==> src/rtl/reg_temp_filter.sv <==
// reg_temp_filter: temperature sample register with circular history, moving average,
// min/max since clear, fill count and hysteresis over-temperature alarm.
module reg_temp_filter #(
    parameter int WIDTH = 8,
    parameter int DEPTH = 4,
    parameter int HYST  = 2
) (
    input  logic                     Clk_R,
    input  logic                     Enable_R,
    input  logic                     Load_R,
    input  logic                     Clear_R,
    input  logic [WIDTH-1:0]         DecoT,
    input  logic [WIDTH-1:0]         Thr_Hi,
    output logic [WIDTH-1:0]         Reg_Temp,
    output logic [WIDTH-1:0]         Avg_Temp,
    output logic [WIDTH-1:0]         Max_Temp,
    output logic [WIDTH-1:0]         Min_Temp,
    output logic [$clog2(DEPTH):0]   Count,
    output logic                     Valid,
    output logic                     Alarm
);
    localparam int LG = $clog2(DEPTH);
    localparam int SW = WIDTH + LG;

    logic [WIDTH-1:0] r_hist [DEPTH];
    logic [LG-1:0]    r_wp;
    logic [SW-1:0]    r_sum;
    logic             r_seen;

    // A simultaneous clear makes the sample land on an empty filter, so every base value folds to zero.
    logic [WIDTH-1:0] w_old, w_thr_lo;
    logic [LG-1:0]    w_wp;
    logic [SW-1:0]    w_sum;
    logic [LG:0]      w_cnt;
    logic             w_seen, w_alarm, w_next_alarm;

    assign w_old        = Clear_R ? '0 : r_hist[r_wp];
    assign w_wp         = Clear_R ? '0 : r_wp;
    assign w_sum        = Clear_R ? '0 : r_sum;
    assign w_cnt        = Clear_R ? '0 : Count;
    assign w_seen       = ~Clear_R & r_seen;
    assign w_alarm      = ~Clear_R & Alarm;
    assign w_thr_lo     = (Thr_Hi > WIDTH'(HYST)) ? Thr_Hi - WIDTH'(HYST) : '0;
    assign w_next_alarm = (DecoT >= Thr_Hi) | (w_alarm & ~(DecoT < w_thr_lo));

    assign Avg_Temp = WIDTH'(r_sum >> LG);
    assign Valid    = (Count == (LG+1)'(DEPTH));

    always_ff @(posedge Clk_R or negedge Enable_R) begin
        if (!Enable_R) begin
            for (int i = 0; i < DEPTH; i++) r_hist[i] <= '0;
            r_wp     <= '0;
            r_sum    <= '0;
            r_seen   <= 1'b0;
            Count    <= '0;
            Reg_Temp <= '0;
            Max_Temp <= '0;
            Min_Temp <= '0;
            Alarm    <= 1'b0;
        end else begin
            if (Clear_R) begin
                for (int i = 0; i < DEPTH; i++) r_hist[i] <= '0;
                r_wp     <= '0;
                r_sum    <= '0;
                r_seen   <= 1'b0;
                Count    <= '0;
                Reg_Temp <= '0;
                Max_Temp <= '0;
                Min_Temp <= '0;
                Alarm    <= 1'b0;
            end
            if (Load_R) begin
                r_hist[w_wp] <= DecoT;
                r_wp         <= w_wp + LG'(1);
                r_sum        <= w_sum + SW'(DecoT) - SW'(w_old);
                r_seen       <= 1'b1;
                Count        <= (w_cnt == (LG+1)'(DEPTH)) ? w_cnt : w_cnt + (LG+1)'(1);
                Reg_Temp     <= DecoT;
                Max_Temp     <= (!w_seen || DecoT > Max_Temp) ? DecoT : Max_Temp;
                Min_Temp     <= (!w_seen || DecoT < Min_Temp) ? DecoT : Min_Temp;
                Alarm        <= w_next_alarm;
            end
        end
    end
endmodule
==> config.mk <==
export PLATFORM = ihp-sg13g2
export DESIGN_NAME = reg_temp_filter
export DESIGN_NICKNAME = d
export VERILOG_FILES = /design/src/rtl/reg_temp_filter.sv
export SDC_FILE = /design/constraint.sdc
export NUM_CORES = 1
export LEC_CHECK = 0
export ABC_AREA = 1
export BUFFER_PORTS_ARGS = -buffer_cell sg13g2_buf_2
export CORE_MARGIN = 20
export CORE_UTILIZATION = 45
export CTS_BUF_LIST = sg13g2_buf_8
export CTS_CLUSTER_SIZE = 7
export DETAILED_ROUTE_END_ITERATION = 10
export PLACE_DENSITY = 0.64
export SYNTH_ARGS = -nofsm -noshare
export SYNTH_HDL_FRONTEND = slang
export SYNTH_SLANG_ARGS = --single-unit
export TNS_END_PERCENT = 20
==> constraint.sdc <==
create_clock -name Clk_R -period 2.45 [get_ports Clk_R]
set_input_delay 0.245 -clock Clk_R [delete_from_list [all_inputs] [get_ports Clk_R]]
set_output_delay 0.245 -clock Clk_R [all_outputs]
set_load 0.02 [all_outputs]
# Word level (Yosys, flattened, before mapping)
# Cells that the tools add are included.
[classes] bitwise=8 mux=26 add_sub_neg=5 n_div=0 n_reduce_logical=7 eq_ne=4 multipliers=0 magnitude_cmp=8 shifts=0
[ops] cell="8-bit 2-to-1 mux" count=11
[ops] cell="32-bit 2-to-1 mux" count=2
[ops] cell="32-bit bitwise mux" count=1
[ops] cell="10-bit 2-to-1 mux" count=2
[ops] cell="8-bit binary-select mux with 2-bit select" count=1
[ops] cell="8-bit demux with 2-bit select" count=1
[ops] cell="8-bit < comparator" count=2
[ops] cell="10-bit by 8-bit adder with 10-bit output" count=1
[ops] cell="10-bit by 8-bit subtractor with 10-bit output" count=1
[ops] cell="3-bit 2-to-1 mux" count=3
[ops] cell="8-bit >= comparator" count=1
[ops] cell="8-bit by 2-bit greater-than comparator with 1-bit output, second input constant" count=1
[ops] cell="8-bit greater-than comparator" count=1
[ops] cell="8-bit by 2-bit subtractor with 8-bit output, second input constant" count=1
[ops] cell="3-bit == test, second input constant" count=2
[ops] cell="3-bit >= comparator, second input constant" count=2
[ops] cell="2-bit NOT with 3-bit output" count=2
[ops] cell="2-bit 2-to-1 mux" count=2
[ops] cell="2-bit by 1-bit inequality test with 1-bit output, second input constant" count=2
[ops] cell="2-bit AND reduction" count=2
[ops] cell="3-bit by 1-bit adder with 3-bit output, second input constant" count=1
[ops] cell="1-bit bitwise AND" count=3
[ops] cell="3-bit by 1-bit < comparator with 1-bit output, second input constant" count=1
[ops] cell="1-bit 2-to-1 mux" count=3
[ops] cell="7 further kinds" count=9
[word_totals] ff_bits=73 latchBits=0 ramBits=0 rom_bits=0 mem_count=0 output_inout_bits=37

# Longest topological paths before layout
# Gate-level depths: netlist (run 1).
[logic_depth] word_depth=8 ltp_mapped=28 depth_no_buf=27

# Least setup slack after synthesis (run 1)
# OpenSTA, ideal clock, no wires.
[synth_timing] kind="register to register" startpoint="register r_wp[0]" endpoint="register r_sum[8]" t_arrival_ps=1688 period_less_slack_ps=1810 path_stages_with_launch=23 setup_slack_ps=640 setup_ps=122 path_buffers=2 cell_sequence="dfrbpq_1 buf_16 buf_16 a21oi_1 o21ai_1 nand2_1 nor3_2 nand3_1 a21oi_2 o21ai_1 nand2_2 nand2_2 nand2_2 nand2_2 nand2_2 nand2_2 nand2_2 nand2_2 nand2_2 nand2_2 nand2_1 nand3_1 xnor2_1"
[synth_via] elab_chain_cells=7
[synth_rtl] element="start, declared" line_no="26" rtl="logic [LG-1:0] r_wp;"
[synth_rtl] element="start signal, assigned" line_no="74" rtl="r_wp <= w_wp + LG'(1);"
[synth_rtl] element="2-bit NOT with 3-bit output (not written as such)" line_no="37" rtl="assign w_old = Clear_R ? '0 : r_hist[r_wp];"
[synth_rtl] element="8-bit binary-select mux with 2-bit select" line_no="37"
[synth_rtl] element="8-bit 2-to-1 mux (not written as such) (2 in a row)" line_no="37"
[synth_rtl] element="8-bit 2-to-1 mux" line_no="37"
[synth_rtl] element="10-bit by 8-bit subtractor with 10-bit output" line_no="75" rtl="r_sum <= w_sum + SW'(DecoT) - SW'(w_old);"
[synth_rtl] element="10-bit 2-to-1 mux" line_no="72" rtl="if (Load_R) begin"
[synth_rtl] element="end signal, assigned" line_no="75"
[synth_rtl] element="end, declared" line_no="27" rtl="logic [SW-1:0] r_sum;"
# No other way between the ends. The select of a mux whose other input is x is not followed.
# A chain may end at the register's enable or synchronous reset.

# Worst setup path after layout (run 1)
[layout_timing] startpoint="register r_wp[0]" endpoint="register r_sum[9]"
# The elaborated chain is that of the path after synthesis.

==> reports/qor.txt, run 1 <==
PwrDens -> 382 nW/um^2
Final Non-Filler Cells -> 653
Simple-Gate Fraction of Synth Area -> 21.9%
CTS Sinks -> 73
Final WS setup -> 0.284 ns
Width of the chip -> 173 um
Floorplan core area -> 17000 um^2
Initial antenna violation count -> 0
Failing checks -> max-fanout violations
First-pass GRT wire length -> 27.3 mm
Total nets after synthesis -> 583
Max-fanout violation count -> 1
CP Cell Sequence -> buf_2 > o21ai_1 > o21ai_1 > nand2_1 > nand2_1 > nand3_1 > nand3_1 > nand2_2 > o21ai_1 > nand2_2 > nand2_2 > nand2_2 > nand2_2 > nand2_2 > nand2_2 > nand2_2 > nand2_2 > nand2_2 > nand2_2 > nor2b_2 > nor2b_2 > nand2_1 > nand2_1 > nand2_1
Row count -> 34
Max Clk Rate -> 462 MHz
GRT busiest layer -> Metal2
Final Slew Violations -> 0
Syn Area/Cell -> 14.1 um^2
Sequential power share -> 54.6%
Final ANT Viol Nets -> 0
CP required -> 2.56 ns
Skew-Pair Late Insertion Delay -> 0.23 ns
Metal4 Resource Use GR -> 0.270%
Post-CTS setup buffer count -> 0
GRT Overall Usage -> 7.95%
Clock power frac -> 25.2%
Multiplexer share of the synthesized area -> 0%
Post-placement setup slack -> 0.190 ns
TritonCTS clock tree -> done
Critical path's slowest cell -> dfrbpq_2
Compound-Gate Fraction of Synth Area -> 19.7%
Slew headroom -> 89.4%
Crit path largest cell delay -> 0.28 ns
Nets@finish -> 668
Gate power share -> 20.2%
Vias per inst -> 6.24
DP HPWL -> 13.3 mm
Final period utilization -> 88.4%
Clock buffer depth -> 2
Worst IR Drop VDD -> 6660 uV
Share of layout cells above drive strength 1 -> 16.8%
Slew at the pin with the worst max-slew slack -> 0.265 ns
Hold WC Path Type -> in -> reg
Clock buffer count from CTS -> 17
Metal3 Use GR -> 12.1%
Die H -> 173 um
Startpoint class of the critical path -> flip-flop
Gpl congestion -> 0.512
# setup viols final -> 0
I/O Pins -> 57
Largest net degree at the start of global routing -> 17
Sw Ratio -> 24.6%
Psw -> 831 uW
Vias in the first global route -> 4125
CP Class -> reg -> reg
Synth-to-layout area growth -> 11.8%
CTS HTree Levels -> 4
Cell Area, Synth -> 7940 um^2
Fin crit period -> 2.17 ns
Die area -> 29900 um^2
Post-synthesis register bit count -> 73
Crit-path max FO -> 7
Seq/Total Area, Yosys -> 45.1%
Area of the multi-input gates -> 3570 um^2
Layout Skew -> 0.00586 ns
Cells after DPL -> 629
Largest family of logic cells by synthesized area -> simple AND/OR/NAND/NOR gates
Per-cell routed wire length -> 26.3 um
Max-Cap Viols -> 0
Reg area -> 3580 um^2
CP Capture Type -> flip-flop
Worst-path clk slew -> 0.03 ns
# DRC -> 0
Yosys warnings -> 1
GR Overflow Total -> 0
Diode count -> 0
Post-Synthesis Cells -> 563
Final wirelength -> 17.2 mm
Initial DRT Pass Iterations -> 4
Fillcell total -> 1035
Initial DRC Count -> 237
Critical path arrival -> 2.28 ns
Port Buffer Count -> 56
Unrepaired setup endpoints after global routing -> no
TAP cells -> 0
Initial Util -> 46.6%
Post-Route Setup TNS -> 0 ns
Hold Fails Final Rpt -> 0
XOR/XNOR share of the synthesized area -> 3.29%
GR Layer Usage Metal2 -> 20.5%
Crit-path most repeated cell -> nand2_2
Status -> complete, but fails checks
Clock root buffer -> buf_8
Library cells used by synthesis -> 31
Via count -> 4074
Lkg Pwr -> 0.546 uW
Pint -> 2550 uW
-- critical path: cells and delay by family, from the launching register on --
| family | cells | cell delay [ns] |
|---|---|---|
| buffers and inverters | 1 | 0.15 |
| flip-flops | 1 | 0.28 |
| AND/OR/NAND/NOR | 20 | 1.24 |
| AO/OA/AOI/OAI | 3 | 0.40 |
-- routing by layer --
layer	wire [um]	vias to the layer above
Metal1	-	2097
Metal2	8920	1870
Metal3	7490	105
Metal4	747	2
Metal5	15	-
-- worst paths after layout --
kind	startpoint	endpoint	slack [ns]	cells after the start
worst max-delay path	r_wp[0]	r_sum[9]	0.28	24
worst min-delay path	DecoT[0]	Reg_Temp[0]	0.24	3
worst max register to register	r_wp[0]	r_sum[9]	0.28	24
worst min register to register	r_hist[21]	r_hist[21]	0.30	2
max in group asynchronous	Enable_R	r_hist[9]	1.51	4
min in group asynchronous	Enable_R	Min_Temp[0]	0.25	1
-- layout make-up --
class | count | share of cell area (%)
Multi-Input combinational cell | 389 | 40.2
Sequential cell | 73 | 40.3
Clock inverter | 7 | 0.430
Clock buffer | 17 | 4.52
Inverter | 61 | 4.21
Timing Repair Buffer | 106 | 10.3
-- registers in the layout (all words and copies together), names as in the netlist --
| signal | cells |
|---|---|
| r_seen | 1 |
| r_wp | 2 |
| Min_Temp | 8 |
| Max_Temp | 8 |
| r_hist | 32 |
| r_sum | 10 |
| Alarm | 1 |
| Count | 3 |
| Reg_Temp | 8 |
-- cell usage after synthesis --
library cell	number	share of area (%)
a21o_1	4	0.64
a21oi_1	39	4.5
a21oi_2	1	0.18
a221oi_1	3	0.55
a22oi_1	11	1.5
and2_1	1	0.11
and3_1	1	0.16
buf_1	32	2.9
buf_16	2	1.1
buf_2	3	0.34
buf_8	3	0.89
dfrbpq_1	73	45
inv_1	59	4.0
inv_16	1	0.43
inv_8	1	0.23
nand2_1	72	6.6
nand2_2	17	2.3
nand2b_1	16	1.8
nand2b_2	1	0.18
nand3_1	53	6.1
nand4_1	1	0.14
nor2_1	30	2.7
nor2_2	3	0.41
nor2b_1	1	0.11
nor2b_2	3	0.48
nor3_1	4	0.46
nor3_2	1	0.21
nor4_1	1	0.14
o21ai_1	108	12
xnor2_1	15	2.7
xor2_1	3	0.55
-- power groups by stage --
| stage | sequential, uW | combinational (uW) | clock (uW) |
|---|---|---|---|
| final | 1850 | 685 | 852 |
| after global routing | 1860 | 770 | 918 |
| after CTS | 1850 | 691 | 867 |
| after detailed placement | 1860 | 688 | 0 |
| after global placement | 1860 | 673 | 0 |
| after floorplan | 1860 | 496 | 0 |
-- repair_timing --
| action | CTS | global route |
|---|---|---|
| gates resized for setup | 0 | 2 |
| hold buffers | 0 | 0 |
| setup endpoints to repair | 0 | 2 |
-- layout by cell type, fill, tap and decap left out, types with 4 or more instances in the layout --
cell        n
nand3_1    53
a21oi_1    39
a22oi_1    11
buf_8      19
nor2_1     30
inv_1      66
buf_2      62
nor3_1      4
nand2b_1   16
o21ai_1   108
dfrbpq_1   72
a21o_1      4
xnor2_1    15
nand2_1    72
buf_1      42
nand2_2    17
-- through the flow --
step	area, um^2	utilization, %	hold WS [ns]	power [uW]
after detailed placement	8430	49.5	0.290	2550
after global routing	8870	52.1	0.231	3550
after CTS	8870	52.1	0.224	3410
after floorplan	7940	-	0.273	2360
after global placement	8430	49.5	0.286	2530
final	8870	52.1	0.244	3390
-- kinds of logic after synthesis --
kind of cell	Yosys count
XOR/XNOR	18
AND/OR/NAND/NOR	205
buffers and inverters	101
flip-flops	73
AO/OA/AOI/OAI	166
Note: power is estimated with default switching activity, not from simulation.
==> run 2: changes to the inputs <==
--- a/config.mk
+++ b/config.mk
@@ -5,14 +5,13 @@
 export SDC_FILE = /design/constraint.sdc
 export NUM_CORES = 1
 export LEC_CHECK = 0
-export ABC_AREA = 1
 export BUFFER_PORTS_ARGS = -buffer_cell sg13g2_buf_2
 export CORE_MARGIN = 20
 export CORE_UTILIZATION = 45
 export CTS_BUF_LIST = sg13g2_buf_8
 export CTS_CLUSTER_SIZE = 7
 export DETAILED_ROUTE_END_ITERATION = 10
-export PLACE_DENSITY = 0.64
+export PLACE_DENSITY = 0.65
 export SYNTH_ARGS = -nofsm -noshare
 export SYNTH_HDL_FRONTEND = slang
 export SYNTH_SLANG_ARGS = --single-unit
==> run 2 against run 1 <==
The run still ends with max-fanout violations unresolved. Synthesized area grew 5.2%. Largest cell class is now multi-input gates. Clock skew barely moved. Routed wire length up 11%.
==> reports/qor.txt, run 2 <==
Row count -> 35
Worst IR Drop VDD -> 6460 uV
Share of the synthesized area in the top cell type -> 42.8%
Top flop regs -> r_hist (32), r_sum (10)
Initial DRC Count -> 239
Final period utilization -> 97.1%
TAP cells -> 0
Via count -> 4447
Gpl congestion -> 0.534
Compound-Gate Fraction of Synth Area -> 18.3%
Largest family of logic cells by synthesized area -> simple AND/OR/NAND/NOR gates
Crit-path max FO -> 6
Max-Cap Viols -> 0
DP HPWL -> 14.8 mm
Die H -> 176 um
Fin crit period -> 2.38 ns
Initial Util -> 46.5%
Yosys warnings -> 1
Syn Area/Cell -> 14.4 um^2
Floorplan core area -> 18000 um^2
TritonCTS clock tree -> done
Yosys top cell by area -> dfrbpq_1
Hold Buf Count CTS -> 0
Vias per inst -> 6.65
Final wirelength -> 19.1 mm
Slew headroom -> 85.4%
Final core utilization -> 51.9%
Top reg by flops -> r_hist
Post-synth top flop -> dfrbpq_1
Critical path arrival -> 2.48 ns
Port Buffer Count -> 56
I/O Pins -> 57
CTS Sinks -> 73
Post-Synthesis Cells -> 580
Status -> complete, but fails checks
Final WS setup -> 0.0705 ns
Library cells used by synthesis -> 33
Initial DRT Pass Iterations -> 4
Max Clk Rate -> 420 MHz
# setup viols final -> 0
CP Capture Type -> flip-flop
Final Slew Violations -> 0
Skew-Pair Late Insertion Delay -> 0.23 ns
Area contributors post-synth -> dfrbpq_1 (43%), o21ai_1 (9.1%), nand2_1 (7.6%), xnor2_1 (4.5%), buf_1 (3.8%)
Initial antenna violation count -> 0
XOR/XNOR share of the synthesized area -> 5.04%
CTS HTree Levels -> 4
Top-count cell post-synth -> nand2_1
CP Class -> reg -> reg
Die area -> 31100 um^2
Commonest cells in the synthesized netlist -> nand2_1 (88), o21ai_1 (84), dfrbpq_1 (73)
GRT Overall Usage -> 8.44%
Per-cell routed wire length -> 28.6 um
Nets@finish -> 684
Max-fanout violation count -> 1
Clock root buffer -> buf_8
GR Overflow Total -> 0
Cell Area, Synth -> 8350 um^2
Failing checks -> max-fanout violations
Number of flip-flops under the largest register name -> 32
Fillcell total -> 1052
Slew at the pin with the worst max-slew slack -> 0.367 ns
PwrDens -> 384 nW/um^2
Layout Skew -> 0.00573 ns
Largest net degree at the start of global routing -> 17
Final ANT Viol Nets -> 0
CP required -> 2.55 ns
Diode count -> 0
Startpoint class of the critical path -> flip-flop
Multiplexer share of the synthesized area -> 4.74%
Vias in the first global route -> 4402
Fin Hold WS -> 0.246 ns
Total nets after synthesis -> 600
Clock buffer depth -> 2
First-pass GRT wire length -> 29.4 mm
Simple-Gate Fraction of Synth Area -> 20.9%
Synth-to-layout area growth -> 11.7%
Worst-path clk slew -> 0.03 ns
Hold WC Path Type -> in -> reg
Seq/Total Area, Yosys -> 42.8%
Most frequent cells in the layout -> nand2_1 (88), o21ai_1 (84), dfrbpq_1 (73)
Clock buffer count from CTS -> 17
Post-placement setup slack -> -0.0168 ns
Share of layout cells above drive strength 1 -> 12.1%
Post-synthesis register bit count -> 73
Hold Fails Final Rpt -> 0
# DRC -> 0
Commonest non-fill, non-tap cell in the layout -> nand2_1
Lkg Pwr -> 0.582 uW
Width of the chip -> 176 um
==> run 2: logic make-up (layout without fill, tap and decap cells) <==
kind of cell | count (synthesis) | count (layout)
DFF | 73 | 73
xor gates and xnor gates | 29 | 29
AOI/OAI and AO/OA | 154 | 154
and+or+nand+nor | 208 | 208
muxes | 13 | 13
buffers and inverters | 103 | 192
==> run 2: worst paths after layout <==
path	from	cells after the start	slack, ns	to
max	r_wp[0]	13	0.07	r_sum[9]
min	DecoT[1]	3	0.25	Min_Temp[1]
max reg2reg	r_wp[0]	13	0.07	r_sum[9]
min reg2reg	r_hist[15]	2	0.30	r_hist[15]
max in group asynchronous	Enable_R	4	1.45	Reg_Temp[6]
min in group asynchronous	Enable_R	1	0.27	Min_Temp[1]
==> run 2: metal layers <==
metal / vias to the layer above / wire, um / global-route usage, %
Metal1: 2217 / - / -
Metal2: 2091 / 9680 / 20.9
Metal3: 136 / 8430 / 13.4
Metal4: 3 / 958 / 0.308
Metal5: - / 34 / 0
==> run 2: cell type report <==
class | count | area [um^2] | area share [%]
multi-input combinational | 404 | 4080 | 43.8
sequential | 73 | 3580 | 38.3
timing repair buffer | 113 | 929 | 9.96
clock buffer | 17 | 401 | 4.30
inverter | 55 | 299 | 3.21
clock inverter | 7 | 38.1 | 0.408
==> run 2: stage by stage <==
stage,cells,cell area (um^2),total power [uW],TNS (ns)
after floorplan,580,8350,2510,0
after global placement,642,8860,2710,0
after detailed placement,642,8860,2730,-0.0168
after CTS,666,9300,3580,0
after global routing,669,9330,3740,-0.0247
final,669,9330,3580,0
==> run 2: where the power goes <==
part | internal (uW) | total [uW] | switching, uW
clock | 513 | 841 | 328
combinational | 360 | 846 | 486
sequential | 1800 | 1890 | 93.1
total | 2670 | 3580 | 907
==> run 2: critical path, cell delays in order, from the launching register on <==
cell	delay [ns]
dfrbpq_1	0.27
mux4_1	0.34
and2_2	0.13
a221oi_1	0.32
nor3_2	0.12
a221oi_1	0.17
buf_2	0.13
a221oi_1	0.09
nand3b_1	0.12
a21oi_2	0.08
o21ai_1	0.16
buf_2	0.14
mux2_1	0.16
nand3_1	0.04
==> run 2: repair_timing <==
item                                    CTS  global route
endpoints found under the setup margin    0             2
resized for setup                         0             1
hold endpoints to repair                  0             0
setup buffers                             0             3
==> run 3: changes to the inputs <==
--- a/config.mk
+++ b/config.mk
@@ -12,6 +12,7 @@
 export CTS_CLUSTER_SIZE = 7
 export DETAILED_ROUTE_END_ITERATION = 10
 export PLACE_DENSITY = 0.65
+export RECOVER_POWER = 100
 export SYNTH_ARGS = -nofsm -noshare
 export SYNTH_HDL_FRONTEND = slang
 export SYNTH_SLANG_ARGS = --single-unit
==> run 3 against run 2 <==
The flow still finishes with violations (max-fanout violations). Final cell count is the same. Register-to-register slack improved by 0.02 ns. Die area is the same. Clock power is 0.7% higher. Clock skew rose by 0.0015 ns. Combinational power decreased by 3.0%. Sequential share of layout area up 0.33 points. Setup slack better by 0.016 ns. Largest cell class unchanged. Largest power group unchanged.
==> reports/qor.txt, run 3 (synthesized netlist as in run 2, its figures left out) <==
Status -> complete, but fails checks
Failing checks -> max-fanout violations
Port Buffer Count -> 56
Max-fanout violation count -> 1
# DRC -> 0
Top reg by flops -> r_hist
Layout Skew -> 0.00728 ns
Hold WC Path Type -> in -> reg
Die area -> 31100 um^2
Worst r2r src -> r_wp[0]
Number of flip-flops under the largest register name -> 32
R2r setup slk -> 0.09 ns
# setup viols final -> 0
Floorplan core area -> 18000 um^2
Initial Util -> 46.5%
Fillcell total -> 1073
CP Capture Type -> flip-flop
GR Overflow Total -> 0
Final core utilization -> 51.5%
Lkg Pwr -> 0.581 uW
Clock buffer count from CTS -> 17
CP required -> 2.56 ns
Width of the chip -> 176 um
Final WS setup -> 0.0864 ns
PwrDens -> 385 nW/um^2
Tot Pwr -> 3560 uW
TritonCTS clock tree -> done
Final period utilization -> 96.5%
Worst setup path start -> r_wp[0]
Nets@finish -> 684
Initial DRC Count -> 224
First-pass GRT wire length -> 29.4 mm
Final ANT Viol Nets -> 0
Max Clk Rate -> 423 MHz
Post-Route Setup TNS -> 0 ns
Per-cell routed wire length -> 28.5 um
GRT Overall Usage -> 8.44%
DP HPWL -> 14.8 mm
Final wirelength -> 19.1 mm
I/O Pins -> 57
Clock buffer depth -> 2
TAP cells -> 0
Slew at the pin with the worst max-slew slack -> 0.395 ns
Hold Fails Final Rpt -> 0
Crit-path max FO -> 6
Clock root buffer -> buf_8
Final Slew Violations -> 0
Largest net degree at the start of global routing -> 17
Share of layout cells above drive strength 1 -> 5.53%
Gpl congestion -> 0.534
Fin crit period -> 2.36 ns
Slew headroom -> 84.2%
Vias per inst -> 6.64
Vias in the first global route -> 4402
Skew-Pair Late Insertion Delay -> 0.23 ns
CTS Sinks -> 73
Worst-path clk slew -> 0.03 ns
Synth-to-layout area growth -> 10.8%
Critical path arrival -> 2.47 ns
Most frequent cells in the layout -> buf_1 (96), nand2_1 (88), o21ai_1 (84)
Row count -> 35
Startpoint class of the critical path -> flip-flop
R2R cell count -> 13
Diode count -> 0
CP Class -> reg -> reg
Initial DRT Pass Iterations -> 4
Critical Path End -> r_sum[9]
Via count -> 4440
Post-placement setup slack -> -0.0168 ns
Commonest non-fill, non-tap cell in the layout -> buf_1
Worst IR Drop VDD -> 6260 uV
Die H -> 176 um
Hold Buf Count CTS -> 0
CTS HTree Levels -> 4
Initial antenna violation count -> 0
RR Endpoint -> r_sum[9]
Top flop regs -> r_hist (32), r_sum (10)
Max-Cap Viols -> 0
[run 3: cell count changes in the layout (fill, tap and decap cells not counted)]
cell / change
buf_1: +43
and2_1: +1
and2_2: -1
buf_2: -43
[run 3: worst min-delay path by stage]
| stage | end | cells past startpoint | start |
|---|---|---|---|
| final | Min_Temp[1] | 3 | DecoT[1] |
| after detailed placement | r_hist[15] | 2 | r_hist[15] |
| after CTS | Min_Temp[1] | 3 | DecoT[1] |
| after global routing | r_hist[4] | 3 | DecoT[4] |
| after floorplan | r_hist[15] | 2 | r_hist[15] |
| after global placement | r_hist[15] | 2 | r_hist[15] |
[run 3: worst max-delay path, stage by stage (launching register included)]
cell and delay [ns]:
dfrbpq_1 0.27, mux4_1 0.34, and2_1 0.13, a221oi_1 0.31, nor3_2 0.12, a221oi_1 0.17, buf_2 0.13, a221oi_1 0.09
nand3b_1 0.12, a21oi_2 0.08, o21ai_1 0.15, buf_2 0.14, mux2_1 0.16, nand3_1 0.04
[run 3: metrics by stage]
| step | cells | hold slack, ns | area [um^2] |
|---|---|---|---|
| after global placement | 642 | 0.283 | 8860 |
| final | 669 | 0.241 | 9250 |
| after CTS | 666 | 0.225 | 9300 |
| after floorplan | 580 | 0.272 | 8350 |
| after detailed placement | 642 | 0.288 | 8860 |
| after global routing | 669 | 0.229 | 9250 |
[run 3: per-layer routing]
layer   vias up  track usage [%]  wire length, um
Metal5        -                0               34
Metal4        7            0.308              701
Metal3      109             13.4             8500
Metal2     2107             20.9             9870
Metal1     2217                -                -
[run 3: what timing repair did]
action	4_1_cts	5_1_grt
resized for setup	0	1
endpoints found under the setup margin	0	2
setup buffers	0	3
[run 3: cell type report]
| cell class | instances | area [um^2] | share of cell area (%) |
|---|---|---|---|
| multi-input combinational | 404 | 4080 | 44.1 |
| inverter | 55 | 299 | 3.24 |
| sequential | 73 | 3580 | 38.7 |
| timing repair buffer | 113 | 851 | 9.20 |
| clock inverter | 7 | 38.1 | 0.412 |
| clock buffer | 17 | 401 | 4.34 |
[run 3: where the power goes]
| part | internal, uW | switching, uW |
|---|---|---|
| registers | 1800 | 91.7 |
| logic | 339 | 482 |
| clock network | 513 | 334 |
| total | 2650 | 908 |
